$ cat src/rtl/fifo_rd_packer.sv
// -----------------------------------------------------------------------------
// fifo_rd_packer
//
// Read-side consumer of a show-ahead asynchronous FIFO, living entirely in the
// read clock domain. It pops FIFO words whenever it can and packs PACK
// consecutive WIDTH-bit words into one wide beat. The beat is offered on a
// valid/ready stream. A flush request emits a partial beat. The block also
// checks that the writer's data follows an incrementing pattern (mod 2^WIDTH).
//
// Ports
//   rclk        in   read clock
//   rrst_n      in   asynchronous active-low reset
//   rdata       in   FIFO head word, valid whenever rempty=0
//   rempty      in   FIFO empty flag
//   rinc        out  pop strobe; FIFO advances on the rclk edge when high
//   out_data    out  packed beat, first-popped word in the LSBs
//   out_words   out  number of valid words in out_data
//   out_valid   out  out_data/out_words valid
//   out_ready   in   downstream accepts the beat when out_valid & out_ready
//   flush       in   single-cycle request to emit a partial beat
//   seq_chk_en  in   enable for the incrementing-pattern check
//   seq_err     out  sticky pattern-mismatch flag
//   err_cnt     out  saturating mismatch counter
// -----------------------------------------------------------------------------
module fifo_rd_packer #(
    parameter int WIDTH = 8,
    parameter int PACK  = 4,
    parameter int CNT_W = 16
) (
    input  logic                       rclk,
    input  logic                       rrst_n,
    input  logic [WIDTH-1:0]           rdata,
    input  logic                       rempty,
    output logic                       rinc,
    output logic [WIDTH*PACK-1:0]      out_data,
    output logic [$clog2(PACK+1)-1:0]  out_words,
    output logic                       out_valid,
    input  logic                       out_ready,
    input  logic                       flush,
    input  logic                       seq_chk_en,
    output logic                       seq_err,
    output logic [CNT_W-1:0]           err_cnt
);

    localparam int LANE_W  = $clog2(PACK);
    localparam int WORDS_W = $clog2(PACK + 1);
    localparam int BEAT_W  = WIDTH * PACK;

    localparam logic [LANE_W-1:0]  LAST_LANE  = LANE_W'(PACK - 1);
    localparam logic [WORDS_W-1:0] FULL_WORDS = WORDS_W'(PACK);

    // State
    logic [LANE_W-1:0]  cnt_q,        cnt_d;
    logic [BEAT_W-1:0]  acc_q,        acc_d;
    logic [BEAT_W-1:0]  out_data_q,   out_data_d;
    logic [WORDS_W-1:0] out_words_q,  out_words_d;
    logic               out_valid_q,  out_valid_d;
    logic               flush_pend_q, flush_pend_d;
    logic               run_q,        run_d;
    logic               first_seen_q, first_seen_d;
    logic [WIDTH-1:0]   exp_q,        exp_d;
    logic               seq_err_q,    seq_err_d;
    logic [CNT_W-1:0]   err_cnt_q,    err_cnt_d;

    // Handshake / pop qualification
    logic out_free;
    logic last_lane;
    logic can_acc;
    logic pop;

    // The output register is free when empty or being drained this cycle.
    assign out_free  = !out_valid_q || out_ready;
    assign last_lane = (cnt_q == LAST_LANE);
    // Only the completing pop needs the output register; the lower lanes can
    // keep filling while a beat is stalled downstream.
    assign can_acc   = !last_lane || out_free;
    // run_q is zero in reset and for the first edge after release, so no pop
    // is requested before the block has seen a clean clock edge.
    assign pop       = run_q && !rempty && !flush_pend_q && can_acc;

    assign rinc      = pop;
    assign out_data  = out_data_q;
    assign out_words = out_words_q;
    assign out_valid = out_valid_q;
    assign seq_err   = seq_err_q;
    assign err_cnt   = err_cnt_q;

    // NOTE: every variable gets its hold value first so no path through the
    // branches below can leave one unassigned and infer a latch.
    always_comb begin
        cnt_d        = cnt_q;
        acc_d        = acc_q;
        out_data_d   = out_data_q;
        out_words_d  = out_words_q;
        out_valid_d  = out_valid_q;
        flush_pend_d = flush_pend_q;
        run_d        = 1'b1;
        first_seen_d = first_seen_q;
        exp_d        = exp_q;
        seq_err_d    = seq_err_q;
        err_cnt_d    = err_cnt_q;

        // Accepted beat drops valid; a load below overrides this so an
        // accept and a new load on the same edge leave valid high.
        if (out_valid_q && out_ready) begin
            out_valid_d = 1'b0;
        end

        if (pop) begin
            if (last_lane) begin
                out_data_d  = {rdata, acc_q[BEAT_W-WIDTH-1:0]};
                out_words_d = FULL_WORDS;
                out_valid_d = 1'b1;
                cnt_d       = '0;
                acc_d       = '0;
            end else begin
                acc_d[int'(cnt_q)*WIDTH +: WIDTH] = rdata;
                cnt_d = cnt_q + 1'b1;
            end
        end

        // Pops are blocked while a flush is pending, so this never collides
        // with the pop path above.
        if (flush_pend_q && out_free) begin
            if (cnt_q != '0) begin
                out_data_d  = acc_q;
                out_words_d = WORDS_W'(cnt_q);
                out_valid_d = 1'b1;
                cnt_d       = '0;
                acc_d       = '0;
            end
            flush_pend_d = 1'b0;
        end

        // A request arriving while one is already pending is absorbed.
        if (flush && !flush_pend_q) begin
            flush_pend_d = 1'b1;
        end

        // Pattern check resynchronises on every popped word, so one bad word
        // costs exactly one error and wrap from all-ones to zero is legal.
        if (!seq_chk_en) begin
            first_seen_d = 1'b0;
        end else if (pop) begin
            if (first_seen_q && (rdata != exp_q)) begin
                seq_err_d = 1'b1;
                if (err_cnt_q != '1) begin
                    err_cnt_d = err_cnt_q + 1'b1;
                end
            end
            exp_d        = rdata + 1'b1;
            first_seen_d = 1'b1;
        end
    end

    // NOTE: state registers use non-blocking assignments so every register
    // samples the pre-edge values computed above, independent of order.
    always_ff @(posedge rclk or negedge rrst_n) begin
        if (!rrst_n) begin
            cnt_q        <= '0;
            acc_q        <= '0;
            out_data_q   <= '0;
            out_words_q  <= '0;
            out_valid_q  <= 1'b0;
            flush_pend_q <= 1'b0;
            run_q        <= 1'b0;
            first_seen_q <= 1'b0;
            exp_q        <= '0;
            seq_err_q    <= 1'b0;
            err_cnt_q    <= '0;
        end else begin
            cnt_q        <= cnt_d;
            acc_q        <= acc_d;
            out_data_q   <= out_data_d;
            out_words_q  <= out_words_d;
            out_valid_q  <= out_valid_d;
            flush_pend_q <= flush_pend_d;
            run_q        <= run_d;
            first_seen_q <= first_seen_d;
            exp_q        <= exp_d;
            seq_err_q    <= seq_err_d;
            err_cnt_q    <= err_cnt_d;
        end
    end

endmodule

$ cat config.mk
export PLATFORM = ihp-sg13g2
export DESIGN_NAME = fifo_rd_packer
export DESIGN_NICKNAME = d
export VERILOG_FILES = /design/src/rtl/fifo_rd_packer.sv
export SDC_FILE = /design/constraint.sdc
export NUM_CORES = 1
export LEC_CHECK = 0
export BUFFER_PORTS_ARGS = -buffer_cell sg13g2_buf_2
export CAP_MARGIN = 10
export CORE_MARGIN = 17
export CORE_UTILIZATION = 60
export CTS_CLUSTER_DIAMETER = 80
export CTS_CLUSTER_SIZE = 5
export DETAILED_ROUTE_END_ITERATION = 7
export GPL_TIMING_DRIVEN = 0
export PLACE_DENSITY_LB_ADDON = 0.15
export SLEW_MARGIN = 20
export SYNTH_ARGS = -nofsm -noshare
export SYNTH_HDL_FRONTEND = slang
export SYNTH_SLANG_ARGS = --single-unit
$ cat constraint.sdc
create_clock -name rclk -period 2.6 [get_ports rclk]
set_input_delay 0 -clock rclk [delete_from_list [all_inputs] [get_ports rclk]]
set_output_delay 0 -clock rclk [all_outputs]
set_load 0.01 [all_outputs]
==> After elaboration in Yosys (flattened, before gate mapping) <==
Cells that the tools add are included.
{ "totals": {"out_inout_bits": 54, "register_bits": 98, "elab_cells": 65, "inputBits": 14} }
{ "op_classes": {"n_addsub": 4, "reduce_logical": 18, "n_mux": 26, "shift": 2, "eq_ne": 4} }
{ "op_table": {"columns": ["op", "count"], "rows": [
  ["32-bit two-way mux", 8],
  ["5-bit negator with 33-bit output", 1],
  ["8-bit by 33-bit variable shift with 32-bit output, first input constant", 1],
  ["8-bit by 33-bit variable part select with 32-bit output", 1],
  ["32-bit bitwise mux", 1],
  ["16-bit by 1-bit adder with 16-bit output, second input constant", 1],
  ["16-bit inequality test, second input constant", 1],
  ["3-bit two-way mux", 4],
  ["1-bit two-way mux", 9],
  ["8-bit by 1-bit adder with 8-bit output, second input constant", 1],
  ["2-bit two-way mux", 4],
  ["8-bit inequality test", 1],
  ["1-bit logical AND", 7],
  ["1-bit logical NOT", 4],
  ["4-bit AND reduction", 1],
  ["2-bit nonzero test", 2],
  ["3-bit AND reduction", 1],
  ["2-bit by 1-bit adder with 2-bit output, second input constant", 1],
  ["2-bit equality test, second input constant", 1],
  ["1-bit logical OR", 2],
  ["2-bit inequality test, second input constant", 1],
  ["2-bit AND reduction", 1]
]} }

==> Longest topological paths before layout <==
{ "depth": {"ltp_word": 7, "ltp_mapped": 8, "ltp_nobuf": 5} }

==> Worst setup path before layout <==
No wires, ideal clock.
{ "synth_timing": {"path_type": "register to register", "startpoint": "register flush_pend_q", "endpoint": "register out_data_q[10], in the netlist out_data[10]", "arrival_time_ns": 1.088, "stages_incl_launch_ff": 8, "period_less_slack_ns": 1.209, "setup_ns": 0.122, "setup_slack_ns": 1.391, "n_path_buf": 2, "required_time_ns": 2.478, "path_cell_list": "dfrbpq_1 nor2_2 nand3_1 buf_4 or2_1 a21oi_2 buf_8 mux2_1"} }
{ "synth_via": {"elab_chain_cells": 6, "elab_cells_between_ends": 7, "classes_between": "mux (3); reduce/logical (4)"} }
{ "synth_lines": {"columns": ["element", "line_no", "text"], "rows": [
  ["start: declaration", "58", "logic flush_pend_q, flush_pend_d;"],
  ["start signal: assignment", "177", "flush_pend_q <= flush_pend_d;"],
  ["1-bit logical NOT", "79", "assign pop = run_q && !rempty && !flush_pend_q && can_acc;"],
  ["1-bit logical AND (2 in series)", "79", null],
  ["32-bit two-way mux", "109", "if (pop) begin"],
  ["32-bit two-way mux", "125", "if (cnt_q != '0) begin"],
  ["32-bit two-way mux (*)", "124", "if (flush_pend_q && out_free) begin"],
  ["end signal: assignment", "174", "out_data_q <= out_data_d;"],
  ["end: declaration", "55", "logic [BEAT_W-1:0] out_data_q, out_data_d;"]
]} }
Mark *: on every way between the ends. The rest lies on a longest branch, timed or not.
A chain may end at the register's enable or synchronous reset.

==> Worst setup path after layout <==
{ "layout_timing": {"startpoint": "register flush_pend_q", "endpoint": "register out_data_q[1], in the netlist out_data[1]"} }
Same word-level chain as after synthesis.

==> impl_metrics.yaml <==
cells_and_area:
  multi_input_area_um2: 2670
  area_growth_pct: 19.0
  fin_util: 0.748
  nFillCells: 532
  seq_area_um2: 4800
  n_antenna_cell: 0
  nets: 521
  final_layout_size_suffix_gt1_frac: 0.193
sta:
  drv_fanout: 1
  hold_viol: 0
  relSlewSlack: 0.782
  final_min_period_over_clock_period: 0.642
  rsz0062_at_grt: "no"
  setup_viol: 0
  max_freq_ghz: 0.599
  fin_crit_ps: 1670
  slew_viol_final: 0
  tightest_slew_ps: 546
  tns_ps: 0
  skew_ps: 3.27
power_and_ir_drop:
  leakage_nw: 258
  power_density_nw_per_um2: 457
  ir_drop_uv: 4560
grt:
  grt_pass1_vias: 3405
  grt_usage: 0.0921
  metal3_usage: 0.140
  top_usage_layer: "Metal2"
  grt_pass1_wl_um: 22800
  grt_start_max_net_pins: 17
  antenna_found_initial: 0
  use_metal2: 0.235
  grtUsagemetal4: 0.00398
  overflow: 0
clock_network:
  cts_tree: "built"
  cts_max_level: 4
  path_clk_slew_ps: 40
  clk_latency_ps: 340
  root_buffer: "buf_4"
  cts_buffer_depth: 2
  cts_made_buffers: 17
  cts_sinks: 98
critical_path:
  crit_cells: 8
  crit_path_end_kind: "register"
  cp_slowest_cell: "dfrbpq_1"
  critical_path_required_ps: 2820
  crit_family: "buffers and inverters"
  worstPathArrival_ps: 1890
  start_kind: "register"
  cp_cell_sequence: "nor2_2 -> nand3_1 -> buf_4 -> or2_1 -> a21oi_2 -> buf_8 -> buf_1 -> mux2_1"
  critPathMaxStageDelay_ps: 260
  path_class: "register to register"
  crit_fanout: 8
  path_buf_inv: 3
  rr_worst_depth: 8
floorplan:
  rows: 29
  die_h_um: 148
  well_tap_count: 0
  die-area_um2: 22000
  fp.coreArea_um2: 12500
  initial_core_util: 0.628
  die_x_um: 148
  io_pins: 68
run_status:
  status: "complete, but fails checks"
  violations: "fanout limit"
yosys:
  synth_top_cells_by_count: "dfrbpq_1 (98), nand2_1 (50), mux2_1 (45), o21ai_1 (30), inv_1 (26)"
  synth.top_cell.area_share: 0.613
  syn-num-nets: 393
  ys_seq_area_frac: 0.613
  synth_area_leaders: "dfrbpq_1 (61%), mux2_1 (10%), nand2_1 (4.6%), o21ai_1 (3.5%), xor2_1 (2.6%)"
  ys_ff_latch: 98
  synthesis.area_per_instance_um2: 20.7
  synth_largest_area_cell: "dfrbpq_1"
  yosysMostFrequentCell: "dfrbpq_1"
  synth_flop_cell: "dfrbpq_1"
  syn_inst: 379
  synth_area_um2: 7830
  yosysWarnings: 1
  synth_cell_types: 32
drt:
  post_drt_wl_per_cell_um: 27.2
  routed_wl_um: 14100
  wl_metal4_um: 417
  viasPerCell: 6.18
  wl_metal3_um: 6110
  ant_nets: 0
  wl_metal2_um: 7590
  firstDrtPassIters: 4
  vias: 3206
  drt_iter0_drc: 174
  post-route-drc-count: 0
placed_design:
  hpwlAfterDp_um: 10300
  gp_congestion: 0.488
  portBuffers: 63
flow_run:
  maxCapViolations: 0
worst_hold_path:
  min_path_type: "primary input to asynchronous set/reset pin"
-- stage by stage --
stage	total power, mW	hold slack, ps	std cells	area [um2]	worst slack, ps
6_report	4.26	160	519	9330	930
2_1_floorplan	3.11	84.6	379	7830	1390
3_3_place_gp	3.38	168	442	8410	1170
4_1_cts	4.29	161	519	9330	946
3_5_place_dp	3.42	170	475	8650	969
5_1_grt	4.44	172	519	9330	812
-- sequential cells by signal, summed over array words and instances (netlist names) --
name and cells:
run_q 1, cnt_q 2, flush_pend_q 1, out_data 32
out_valid 1, acc_q 32, err_cnt 16, out_words 3
first_seen_q 1, seq_err 1, exp_q 8
-- logic make-up after synthesis --
logic type,count (synthesis),share of synthesized area
and+or+nand+nor,117,0.132
DFF,98,0.613
muxes,45,0.104
other,1,0.000926
xor gates and xnor gates,27,0.0500
AOI/OAI and AO/OA,45,0.0542
buffers and inverters,46,0.0461
-- layout by cell type, fill, tap and decap left out --
cell type      netlist  routed
a221oi_1             1       1
buf_4                1       2
xnor2_1             13      13
or3_1                1       1
tiehi                1       1
and4_1               1       1
and2_1               1       1
nand2_1             50      50
a21oi_1             11      11
nor3_1               5       5
buf_1                6      39
dfrbpq_1            98      98
nor2_2               4       4
nor4_1              12      12
nor2_1               4       4
nor2b_2              1       1
inv_1               26      40
mux2_1              45      45
or4_1                1       1
a21oi_2              1       1
a22oi_1              1       1
dlygate4sd3_1        0      13
buf_8                3      19
nand3_1             11      11
o21ai_1             30      30
nor2b_1             10      10
xor2_1              14      14
nand2b_1             3       3
a21o_1               1       1
or2_1                3       3
nand4_1              8       8
and3_1               2       2
buf_2               10      73
-- layer usage --
| layer | up-vias | part of all wire |
|---|---|---|
| Metal1 | 1632 | - |
| Metal2 | 1498 | 0.54 |
| Metal3 | 76 | 0.43 |
| Metal4 | 0 | 0.030 |
| Metal5 | - | 0 |
-- power by group --
part | internal [mW] | switching (mW)
sequential | 2.56 | 0.142
clock | 0.481 | 0.377
combinational | 0.376 | 0.327
-- worst register-to-register path, stage by stage, from the launching register on --
cell and delay [ps]:
dfrbpq_1 260, nor2_2 150, nand3_1 110, buf_4 110, or2_1 140, a21oi_2 220
buf_8 140, buf_1 210, mux2_1 220
-- what timing repair did --
item                      in CTS  in global routing
hold buffers                  13                  0
hold endpoints to repair      30                  0
setup buffers                  0                  0
resized for setup              0                  0
-- path summary, 6_finish.rpt --
path	startpoint	end	slack, ps
worst max-delay path	flush_pend_q	out_data[1]	930
worst min register to register	acc_q[31]	acc_q[31]	280
worst max register to register	flush_pend_q	out_data[1]	930
max in group asynchronous	rrst_n	out_data[12]	2000
min in group rclk	seq_chk_en	first_seen_q	200
worst min-delay path	rrst_n	err_cnt[2]	160
-- area by class of cell --
type | count | share of cell area
Clock buffer | 17 | 0.0420
Tie cell | 1 | 0.000778
Clock inverter | 14 | 0.00817
Inverter | 26 | 0.0152
Multi-Input combinational cell | 234 | 0.286
Buffer | 20 | 0.0235
Sequential cell | 98 | 0.515
Timing Repair Buffer | 109 | 0.110
(Power assumes the default switching activity.)
